===== config.mk =====
export PLATFORM = ihp-sg13g2
export DESIGN_NAME = lii_out_arb_pack
export DESIGN_NICKNAME = d
export VERILOG_FILES = /design/src/rtl/lii_out_arb_pack.sv
export SDC_FILE = /design/constraint.sdc
export NUM_CORES = 1
export LEC_CHECK = 0
export BUFFER_PORTS_ARGS = -buffer_cell sg13g2_buf_2
export CAP_MARGIN = 30
export CELL_PAD_IN_SITES_DETAIL_PLACEMENT = 1
export CELL_PAD_IN_SITES_GLOBAL_PLACEMENT = 1
export CORE_UTILIZATION = 43
export DETAILED_ROUTE_END_ITERATION = 16
export GPL_TIMING_DRIVEN = 0
export MAX_ROUTING_LAYER = Metal4
export PLACE_DENSITY_LB_ADDON = 0.1
export SLEW_MARGIN = 20
export SYNTH_ARGS = -nofsm -noshare
export SYNTH_HDL_FRONTEND = slang
export SYNTH_SLANG_ARGS = --single-unit

===== constraint.sdc =====
create_clock -name aclk -period 1.75 [get_ports aclk]
set_input_delay 0.175 -clock aclk [delete_from_list [all_inputs] [get_ports aclk]]
set_output_delay 0.175 -clock aclk [all_outputs]
set_load 0.01 [all_outputs]

===== src/rtl/lii_out_arb_pack.sv =====
// lii_out_arb_pack: round-robin burst arbiter that packs NOUT kernel streams
// through a small FIFO onto a single LII phy output with src/dst tagging.
module lii_out_arb_pack #(
    parameter int         NOUT     = 4,
    parameter int         SW       = 16,
    parameter int         PW       = 64,
    parameter int         DEPTH    = 4,
    parameter int         BURST    = 4,
    parameter logic [7:0] SRC_ID   = 8'h00,
    parameter logic [7:0] DST_BASE = 8'h00
) (
    input  logic                     aclk,
    input  logic                     arstn,
    input  logic [NOUT*SW-1:0]       s_tdata,
    input  logic [NOUT-1:0]          s_tvalid,
    output logic [NOUT-1:0]          s_tready,
    output logic [PW-1:0]            lii_out_p0_tdata,
    output logic                     lii_out_p0_tvalid,
    input  logic                     lii_out_p0_tready,
    output logic [7:0]               lii_out_p0_src,
    output logic [7:0]               lii_out_p0_dst,
    output logic [$clog2(DEPTH):0]   level,
    output logic                     ce
);
    localparam int GW = (NOUT > 1) ? $clog2(NOUT) : 1;
    localparam int AW = $clog2(DEPTH);
    localparam int LW = AW + 1;
    localparam int CW = 5;

    logic [GW-1:0] g;
    logic [GW-1:0] g_nxt;
    logic [CW-1:0] cnt;
    logic [CW-1:0] cnt_nxt;
    logic [AW-1:0] wptr;
    logic [AW-1:0] rptr;
    logic [SW-1:0] data_mem [DEPTH];
    logic [7:0]    dst_mem  [DEPTH];
    logic          full;
    logic          push;
    logic          pop;
    logic          move;
    logic [SW-1:0] g_data;
    logic [7:0]    g_dst;

    // Ready depends only on registered occupancy, never on the phy ready.
    assign full   = (level == LW'(DEPTH));
    assign g_data = s_tdata[int'(g)*SW +: SW];
    assign g_dst  = DST_BASE + 8'(g);

    always_comb begin
        s_tready = '0;
        if (arstn && !full)
            s_tready[g] = 1'b1;
    end

    assign push = s_tvalid[g] & s_tready[g];
    assign pop  = lii_out_p0_tvalid & lii_out_p0_tready;

    // Grant moves on burst exhaustion or an idle granted stream; the nearest
    // valid stream after g wins, which gives round-robin fairness.
    always_comb begin
        g_nxt   = g;
        cnt_nxt = cnt;
        move    = 1'b0;
        if (push) begin
            cnt_nxt = cnt + 1'b1;
            if (cnt_nxt == CW'(BURST))
                move = 1'b1;
        end else if (!s_tvalid[g]) begin
            move = 1'b1;
        end
        if (move) begin
            cnt_nxt = '0;
            for (int k = NOUT - 1; k >= 1; k--) begin
                if (s_tvalid[(int'(g) + k) % NOUT])
                    g_nxt = GW'((int'(g) + k) % NOUT);
            end
        end
    end

    always_ff @(posedge aclk or negedge arstn) begin
        if (!arstn) begin
            g     <= '0;
            cnt   <= '0;
            wptr  <= '0;
            rptr  <= '0;
            level <= '0;
        end else begin
            g     <= g_nxt;
            cnt   <= cnt_nxt;
            level <= level + LW'(push) - LW'(pop);
            if (push)
                wptr <= wptr + 1'b1;
            if (pop)
                rptr <= rptr + 1'b1;
        end
    end

    always_ff @(posedge aclk) begin
        if (push) begin
            data_mem[wptr] <= g_data;
            dst_mem[wptr]  <= g_dst;
        end
    end

    always_comb begin
        lii_out_p0_tdata         = '0;
        lii_out_p0_tdata[SW-1:0] = data_mem[rptr];
    end

    assign lii_out_p0_tvalid = (level != '0);
    assign lii_out_p0_dst    = dst_mem[rptr];
    assign lii_out_p0_src    = SRC_ID;
    assign ce                = !full | ~|s_tvalid;

endmodule

; Word-level counts from Yosys, hierarchy flattened
; Memories as Yosys holds them, arrays and structs flattened.
; Cells that the tools add are included.
[totals]
regBits = 14
mem_bits_rw = 72
inputBits = 71
output_inout_bits = 89
wordCells = 67
n_memories = 2
[op_classes]
n_addsub = 8
n_lt_le_gt_ge = 5
eq_ne = 2
shift = 1
mux = 26
bitwise_logic = 6
n_reduce_logical = 12
[mem_list]
columns = memory, depth, word_bits, rd, rd_clocked_by_memory_dff, wr, line_no
row1 = data_mem, 4, 16, 1, 0, 1, 36  ; logic [SW-1:0] data_mem [DEPTH];
row2 = dst_mem, 4, 2, 1, 0, 1, 37  ; logic [7:0] dst_mem [DEPTH];
[op_table]
columns = operator, count
row1 = indexed part select 64 x 7 -> 16 bit, 1
row2 = 2-to-1 mux 1 bit, 14
row3 = "less-than comparator 3 x 4 -> 1 bit, second input constant", 3
row4 = binary-select mux 1 bit (select 2 bit), 5
row5 = 2-to-1 mux 5 bit, 2
row6 = "adder 2 x 1 -> 2 bit, second input constant", 3
row7 = 2-to-1 mux 2 bit, 3
row8 = nonzero test 3 bit, 2
row9 = OR reduction 2 bit, 3
row10 = "adder 5 x 1 -> 5 bit, second input constant", 1
row11 = "== test 5 x 3 -> 1 bit, second input constant", 1
row12 = "adder 2 bit, second input constant", 2
row13 = 2-to-1 mux 4 bit, 1
row14 = OR reduction 4 bit, 1
row15 = adder 3 x 1 -> 3 bit, 1
row16 = "bitwise AND 1 bit, first input constant", 3
row17 = "== test 3 bit, second input constant", 1
row18 = "less-than comparator 2 x 3 -> 1 bit, second input constant", 1
row19 = subtractor 3 x 1 -> 3 bit, 1
row20 = bitwise AND 1 bit, 2
row21 = demux 1 bit (select 2 bit), 1
row22 = ">= comparator 2 x 1 -> 1 bit, second input constant", 1
row23 = logical AND 1 bit, 2
row24 = logical NOT 1 bit, 2
row25 = other kinds (3), 3

; Logic depth before layout (Yosys ltp)
; Gate-level depths: netlist of run 1.
[logic_depth]
word_depth = 10
ltp_mapped = 9
ltp_nobuf = 5

; Worst setup path after synthesis of run 1
; No wires, ideal clock.
[synth_path]
path_kind = register to register
start = reg g[0]
end = mem dst_mem[1][1] (netlist name)
setup_time_ns = 0.123
arrival_time_ns = 1.141
t_required_ns = 1.627
slack_ns = 0.486
stages_incl_launch_ff = 10
path_buffers = 5
period_less_slack_ns = 1.264
cell_sequence = dfrbpq_1 -> buf_8 -> mux4_1 -> buf_8 -> and2_2 -> buf_8 -> nand3b_1 -> buf_4 -> buf_16 -> mux2_1
[synth_via]
elab_chain_len = 10
elab_cells_between_ends = 13
cone_classes = 2 x order compare / 9 x mux / 1 x bitwise / 1 x reduce/logical
[synth_lines]
columns = item, line_no
row1 = start: declaration, 30  ; logic [GW-1:0] g;
row2 = start signal: assignment, 89  ; g <= g_nxt;
row3 = less-than comparator 2 x 3 -> 1 bit (implied by the code) / >= comparator 2 x 1 -> 1 bit (equally long branches), 53  ; s_tready[g] = 1'b1;
row4 = logical AND 1 bit (implied by the code), 53
row5 = 2-to-1 mux 1 bit (implied by the code), 53
row6 = demux 1 bit (select 2 bit), 53
row7 = 2-to-1 mux 4 bit, 52  ; if (arstn && !full)
row8 = binary-select mux 1 bit (select 2 bit), 56  ; assign push = s_tvalid[g] & s_tready[g];
row9 = 2-to-1 mux 1 bit (implied by the code), 56
row10 = bitwise AND 1 bit (*), 56
row11 = 2-to-1 mux 1 bit (*), 100  ; if (push) begin
row12 = 2-to-1 mux 1 bit (implied by the code) (*), 102  ; dst_mem[wptr] <= g_dst;
row13 = end: declaration, 37
; Mark *: on every way between the ends. The rest lies on a longest branch, timed or not. The select of a mux whose other input is x is not followed.

; Worst setup path after layout of run 1
[layout_path]
start = reg g[1]
end = mem data_mem[1][14]
[layout_via]
elab_chain_len = 10
elab_cells_between_ends = 14
cone_classes = 2 x order compare / 1 x shift / 9 x mux / 1 x bitwise / 1 x reduce/logical
[layout_lines]
columns = item, line_no
row1 = less-than comparator 2 x 3 -> 1 bit (implied by the code) / >= comparator 2 x 1 -> 1 bit (equally long branches), 53
row2 = logical AND 1 bit (implied by the code), 53
row3 = 2-to-1 mux 1 bit (implied by the code), 53
row4 = demux 1 bit (select 2 bit), 53
row5 = 2-to-1 mux 4 bit, 52
row6 = binary-select mux 1 bit (select 2 bit), 56
row7 = 2-to-1 mux 1 bit (implied by the code), 56
row8 = bitwise AND 1 bit, 56
row9 = 2-to-1 mux 1 bit, 100
row10 = 2-to-1 mux 1 bit (implied by the code), 101  ; data_mem[wptr] <= g_data;
row11 = end: declaration, 36
; Parallel ways exist; a longest one is shown, timed or not. The select of a mux whose other input is x is not followed.

==> results by group, run 1 <==
Run status
  – Outcome: finished, violations left
  – Failing checks: fanout limit

Critical path
  – Kind of end point of the critical path: flip-flop
  – CP Data Required Time: between 1.5 and 2 ns
  – CP dominant cell by count: buf_8
  – Data arrival time of the worst path: about 1.8 ns
  – Startpoint types: flip-flop
  – Critical path fanouts, max: 8
  – Reg-to-reg endpoint: data_mem[1][14]$_DFFE_PP_
  – FF-to-FF Start: g[1]$_DFFE_PN0P_
  – CP startpoint: g[1]$_DFFE_PN0P_
  – Kind of critical path: flip-flop to flip-flop
  – Reg2reg setup slack: 0.11 ns
  – CP max stage delay: approximately 0.20 ns
  – Buf/Inv on CP: 9
  – Worst path depth: 13
  – R2R depth: 13
  – CP max stage cell: dfrbpq_1
  – Crit path max-delay family: buffers and inverters
  – Critical path, cell by cell: buf_8, buf_8, mux4_1, buf_8, buf_4, and2_2, buf_8, nand3b_1, buf_4, buf_8, buf_16, buf_8, mux2_1
  – Critical Path Sink: data_mem[1][14]$_DFFE_PP_

Drt
  – DR vias: about 3300
  – Initial drt markers: 144
  – Antenna Nets Post-Route: 0
  – Metal4 routed WL: a little under 200 um
  – DR pass1 iterations: 4
  – Via/cell ratio: 5.02
  – DR WL/cell: between 20 and 30 um
  – WL final: about 19000 um
  – # DRC: 0
  – Metal3 WL: between 7000 and 8000 um
  – Highest routed layer: Metal4
  – DRT Metal2 WL: between 10000 and 15000 um

Timing
  – Final setup TNS: 0 ns
  – Skew final: ~0.012 ns
  – Max frequency: 610 MHz
  – Count of final setup violators: 0
  – Worst slew margin: 0.832
  – Final min period: approximately 1.6 ns
  – Slew @ Worst Pin: approximately 0.42 ns
  – Slew Limit Fails: 0
  – Max-fanout violation count: 1
  – Final hold violation count: 0
  – Tcrit/Tclk final: 0.937

Synth
  – Post-synth cell types: 34
  – Mapped cell area: around 8600 um^2
  – Yosys warns: 1
  – Post-synthesis sequential area ratio: 0.488
  – Average cell area after synthesis: 23.4 um^2
  – Register bit total from synthesis: 86
  – Synth Instances: ~370
  – Synth Flop Type: dfrbpq_1

Die
  – Initial Utilization: 0.438
  – Die footprint: between 30000 and 40000 um^2
  – Row cnt: 37
  – CORE AREA: 19700 um^2
  – Number of top-level pins: 160
  – Well Taps: 0
  – Chip width: 177 um
  – Die extent in y: 177 um

Clock network
  – Htree depth: 4
  – CTS Hold Bufs: 0
  – CTS tree: built
  – CTS Buf Count: 17
  – Clock-pin slew on the worst setup and hold paths: around 0.030 ns
  – Clock Latency Late Sink: roughly 0.30 ns
  – CTS Root Cell: buf_8
  – Max clock buf depth: 2
  – Clk sinks: between 80 and 90

Global routing
  – Vias in the first global route: between 3000 and 4000
  – Initial antenna violation count: 0
  – Global-route wire length before repair: about 28000 um
  – Largest net degree at the start of global routing: 17
  – All-Layer GR Usage: 0.113
  – GRT overflow: 0

Final layout
  – Fraction of layout cells with a size suffix above 1: 0.233
  – Antenna diodes: 0
  – Final Util: 0.591
  – Finished Layout Cells: roughly 650
  – Nets@finish: between 700 and 800
  – Synth-to-Final Area Change: 35.0%
  – Finished Cell Area: ~12000 um^2
  – Fillers: roughly 1200

Min path
  – Worst min path class: primary input to flip-flop

Power
  – Power per cell area: around 850 nW/um^2
  – Maximum vdd ir drop: roughly 0.0083 V
  – Leakage: roughly 530 nW

Place
  – Post-DP HPWL: about 15000 um
  – PortBufs: 96
  – Placed cell area: between 10000 and 15000 um^2
  – Dpl cells: 620
  – Final GP Congestion: between 0.6 and 0.7

Run
  – Max Cap Viol: 0
## what timing repair did
item / CTS / global route
pin swaps: 0 / 2
endpoints found under the setup margin: 83 / 35
setup buffers: 0 / 5
resized for setup: 29 / 9
## synth_stat cells, types with 6 or more instances
cell type / n / area, um^2
dfrbpq_1: 86 / 4210
xnor2_1: 9 / 131
buf_8: 7 / 165
nor2b_1: 6 / 54.4
o21ai_1: 7 / 63.5
mux4_1: 35 / 1330
buf_1: 72 / 523
and2_1: 7 / 63.5
mux2_1: 72 / 1310
nand3_1: 7 / 63.5
nor3_1: 6 / 54.4
nand2_1: 6 / 43.5
## cell type report
type                            count  area (um^2)  share of cell area
Multi-Input combinational cell    187         3480               0.299
Inverter                            5         27.2             0.00233
Clock buffer                       17          749              0.0642
Clock inverter                     10         54.4             0.00467
Sequential cell                    86         4210               0.361
Timing Repair Buffer              124         1240               0.106
Tie cell                          134          973              0.0834
Buffer                             89          924              0.0792
## tightest hold or removal path: stages
cell	delay, ns
buf_2	0.08
nand3_1	0.06
xnor2_1	0.05
## layer usage
| layer | vias to the layer above | global-route usage |
|---|---|---|
| Metal5 | - | - |
| Metal4 | 0 | 0 |
| Metal3 | 28 | 0.120 |
| Metal2 | 1449 | 0.218 |
| Metal1 | 1796 | - |
## stage by stage
step / worst slack [ns] / total power, W / hold slack [ns]
6_report: 0.111 / 0.00991 / 0.111
5_1_grt: -0.0181 / 0.0104 / 0.139
4_1_cts: 0.0000158 / 0.00995 / 0.0976
3_5_place_dp: -0.680 / 0.00782 / 0.309
3_3_place_gp: 0.268 / 0.00763 / 0.308
2_1_floorplan: 0.486 / 0.00675 / 0.272
## report_power, final
| group | total, W | internal (W) | switching (W) |
|---|---|---|---|
| clock | 0.00202 | 0.00138 | 0.000633 |
| combinational | 0.00359 | 0.00216 | 0.00143 |
| sequential | 0.00431 | 0.00397 | 0.000338 |
## worst min path at each step
stage,startpoint,endpoint,cells past startpoint
after detailed placement,data_mem[0][6]$_DFFE_PP_,data_mem[0][6]$_DFFE_PP_,1
after global routing,lii_out_p0_tready,rptr[1]$_DFFE_PN0P_,3
after CTS,lii_out_p0_tready,rptr[1]$_DFFE_PN0P_,3
after floorplan,arstn,cnt[0]$_DFFE_PN0P_,0
final,lii_out_p0_tready,rptr[1]$_DFFE_PN0P_,3
after global placement,data_mem[0][1]$_DFFE_PP_,data_mem[0][1]$_DFFE_PP_,1
## kinds of logic after synthesis
group | Yosys count | share of synthesized area
other | 2 | 0.00168
DFF | 86 | 0.488
buffers and inverters | 94 | 0.109
and+or+nand+nor | 51 | 0.0561
xor gates and xnor gates | 10 | 0.0168
AOI/OAI and AO/OA | 19 | 0.0233
muxes | 107 | 0.306
## state kept, by name, summed over array words and instances, names as in the netlist
| name | count |
|---|---|
| data_mem | 64 |
| dst_mem | 8 |
| cnt | 5 |
| level | 3 |
| g | 2 |
| rptr | 2 |
| wptr | 2 |
## layout by cell type (no fill, tap or decap), drive strengths merged, types with 8 or more instances in the layout
cell type    n
buf        230
dfrbpq      86
mux2        72
tiehi       72
tielo       62
mux4        35
inv         15
xnor2        9
and2         8
Note: power is estimated with default switching activity, not from simulation.
==> run 2: changes to the inputs <==
ABC_AREA = 1   (was unset)
CORE_UTILIZATION = 41   (was 43)
==> results by group, run 2 <==
Run status
  – Outcome: finished, violations left
  – Failing checks: fanout limit

Synth
  – Synth Instances: 500 (+36%)
  – List of most frequent post-synthesis cells: 86 x dfrbpq_1, 76 x buf_1, 71 x nand2_1
  – Average cell area after synthesis: 17.1 um^2 (-27%)
  – Mapped cell area: 8570 um^2 (-0.76%)
  – Post-synth cell types: 31 (-8.8%)
  – Synth top area share: 0.491 (+0.00382)
  – Post-synthesis sequential area ratio: 0.491 (+0.00382)
  – Register bit total from synthesis: 86 (unchanged)
  – Yosys warns: 1 (unchanged)
  – Synth Flop Type: dfrbpq_1
  – Cell with the most instances after synthesis: dfrbpq_1
  – Dominant cell type by area after synthesis: dfrbpq_1
  – Dominant cells by area after synthesis: dfrbpq_1 49%, mux2_1 14%, a22oi_1 6.5%, buf_1 6.4%, nand2_1 6.0%

Global routing
  – Vias in the first global route: 4602 (+23%)
  – All-Layer GR Usage: 0.136 (+0.0229)
  – Initial antenna violation count: 0 (unchanged)
  – GRT overflow: 0 (unchanged)
  – Global-route wire length before repair: 34500 um (+23%)
  – Largest net degree at the start of global routing: 17 (unchanged)

Drt
  – Initial drt markers: 165 (+15%)
  – DR pass1 iterations: 4 (unchanged)
  – # DRC: 0 (unchanged)
  – Via/cell ratio: 5.33 (+6.2%)
  – WL final: 23500 um (+24%)
  – Antenna Nets Post-Route: 0 (unchanged)
  – DR WL/cell: 29.7 um (+2.0%)
  – DR vias: 4217 (+29%)

Die
  – Row cnt: 37 (unchanged)
  – Well Taps: 0 (unchanged)
  – Initial Utilization: 0.426 (-0.0120)
  – CORE AREA: 20100 um^2 (+2.0%)
  – Die extent in y: 180 um (+1.6%)
  – Die footprint: 32300 um^2 (+3.3%)
  – Chip width: 180 um (+1.6%)
  – Number of top-level pins: 160 (unchanged)

Critical path
  – Reg2reg setup slack: 0.13 ns (+0.02 ns)
  – Startpoint types: flip-flop
  – Buf/Inv on CP: 6 (-3)
  – CP max stage delay: 0.24 ns (+0.04 ns)
  – CP max stage cell: buf_1
  – FF-to-FF Start: g[0]$_DFFE_PN0P_
  – R2R depth: 12 (-1)
  – Worst path depth: 12 (-1)
  – Kind of end point of the critical path: flip-flop
  – Reg-to-reg endpoint: data_mem[1][2]$_DFFE_PP_
  – Critical Path Sink: data_mem[1][2]$_DFFE_PP_
  – Critical path, cell by cell: buf_16, inv_16, buf_2, nand2_2, nand3_1, nand3_1, buf_4, nor2b_2, nand2_2, buf_8, buf_1, mux2_1
  – Critical path fanouts, max: 8 (unchanged)
  – Data arrival time of the worst path: 1.80 ns (about the same)
  – CP startpoint: g[0]$_DFFE_PN0P_
  – CP Data Required Time: 1.93 ns (about the same)
  – Kind of critical path: flip-flop to flip-flop
  – Crit path max-delay family: buffers and inverters

Clock network
  – Clock-pin slew on the worst setup and hold paths: 0.03 ns (about the same)
  – CTS Buf Count: 17 (unchanged)
  – CTS Hold Bufs: 0 (unchanged)
  – CTS tree: built
  – Max clock buf depth: 2 (unchanged)
  – Clock Latency Late Sink: 0.30 ns (about the same)
  – Htree depth: 4 (unchanged)
  – Clk sinks: 86 (unchanged)
  – CTS Root Cell: buf_8

Timing
  – RSZ-0062 raised after global routing: no
  – Worst slew margin: 0.868 (+0.0354)
  – Tcrit/Tclk final: 0.927 (-0.00959)
  – Slew Limit Fails: 0 (unchanged)
  – Final min period: 1.62 ns (-0.0168 ns)
  – Final hold violation count: 0 (unchanged)
  – Max frequency: 616 MHz (+1.0%)
  – Slew @ Worst Pin: 0.331 ns (-0.0887 ns)
  – Max-fanout violation count: 1 (unchanged)
  – Worst setup margin: 0.128 ns (+0.0168 ns)
  – Count of final setup violators: 0 (unchanged)
  – Skew final: 0.00697 ns (-0.00488 ns)

Final layout
  – Antenna diodes: 0 (unchanged)
  – Finished Cell Area: 11500 um^2 (-1.2%)
  – Most frequent cells in the layout: 111 x buf_2, 93 x buf_1, 86 x dfrbpq_1
  – Fillers: 1378 (+13%)
  – Regs by FF count: data_mem x64, dst_mem x8, cnt x5
  – Fraction of layout cells with a size suffix above 1: 0.206 (-0.0271)
  – Top reg by flops: data_mem
  – Max reg flops: 64 (unchanged)
  – Commonest non-fill, non-tap cell in the layout: buf_2
  – Final Util: 0.572 (-0.0186)
  – Synth-to-Final Area Change: 34.4%
  – Nets@finish: 854 (+19%)

Place
  – Placed cell area: 10600 um^2 (-0.26%)
  – PortBufs: 97 (+1.0%)
  – Worst slack, placed: -0.181 ns (+0.499 ns)
  – Final GP Congestion: 0.716 (+3.6%)
  – Post-DP HPWL: 19000 um (+27%)

Power
  – Leakage: 533 nW (about the same)
  – Maximum vdd ir drop: 0.0131 V (+57%)
  – Power per cell area: 866 nW/um^2 (+1.9%)

Min path
  – Worst min path class: primary input to flip-flop
  – Hold Path Depth: 3 (unchanged)

Run
  – Max Cap Viol: 0 (unchanged)
==> run 2: power breakdown <==
group          switching (W)  internal [W]
Combinational        0.00207       0.00161
Sequential          0.000338       0.00394
Clock               0.000639       0.00138
Total                0.00305       0.00693
==> run 2: how the worst min path moves through the flow <==
stage	slack, ns	to	from
after floorplan	0.27	cnt[0]$_DFFE_PN0P_	arstn
after global placement	0.28	dst_mem[3][1]$_DFFE_PP_	dst_mem[3][1]$_DFFE_PP_
after detailed placement	0.28	dst_mem[3][1]$_DFFE_PP_	dst_mem[3][1]$_DFFE_PP_
after CTS	0.15	rptr[0]$_DFFE_PN0P_	lii_out_p0_tready
after global routing	0.15	rptr[0]$_DFFE_PN0P_	lii_out_p0_tready
final	0.14	rptr[0]$_DFFE_PN0P_	lii_out_p0_tready
==> run 2: layout make-up <==
class,instances,area [um^2],share of cell area
Tie cell,134,973,0.0844
Timing Repair Buffer,132,1190,0.103
Buffer,86,802,0.0696
Multi-Input combinational cell,306,3400,0.295
Clock inverter,10,54.4,0.00472
Clock buffer,17,749,0.0650
Sequential cell,86,4210,0.365
Inverter,20,151,0.0131
==> run 2: what timing repair did <==
item                                   CTS  global route
setup endpoints to repair               60            73
pin swaps                                0             2
setup buffers                            2             6
resized for setup                       13             8
endpoints found under the hold margin    0             0
==> run 2: metal layers <==
layer | part of all wire | global-route usage | routed length (um) | up-vias
Metal4 | 0.022 | 0.000421 | 508 | 0
Metal2 | 0.53 | 0.248 | 12500 | 1955
Metal5 | 0 | - | 0 | -
Metal1 | - | - | - | 2184
Metal3 | 0.45 | 0.155 | 10500 | 78
==> run 2: tightest hold or removal path, cell delays in order <==
cell	delay, ns
buf_2	0.06
nand2_1	0.09
xnor2_1	0.08
==> run 2: logic make-up after synthesis <==
family | after synthesis | share of synthesized area
simple gates | 125 | 0.120
compound gates | 109 | 0.127
buf+inv | 106 | 0.111
flops | 86 | 0.491
mux | 64 | 0.135
xor+xnor | 8 | 0.0135
other cells | 2 | 0.00169
==> run 2: metrics by stage <==
step                      cells  setup TNS, ns  total power (W)  hold slack [ns]
after floorplan             632              0          0.00647            0.268
after global placement      729              0          0.00756            0.278
after detailed placement    756          -5.49          0.00786            0.283
after CTS                   785              0          0.00997            0.146
after global routing        791              0           0.0106            0.152
final                       791              0          0.00998            0.145
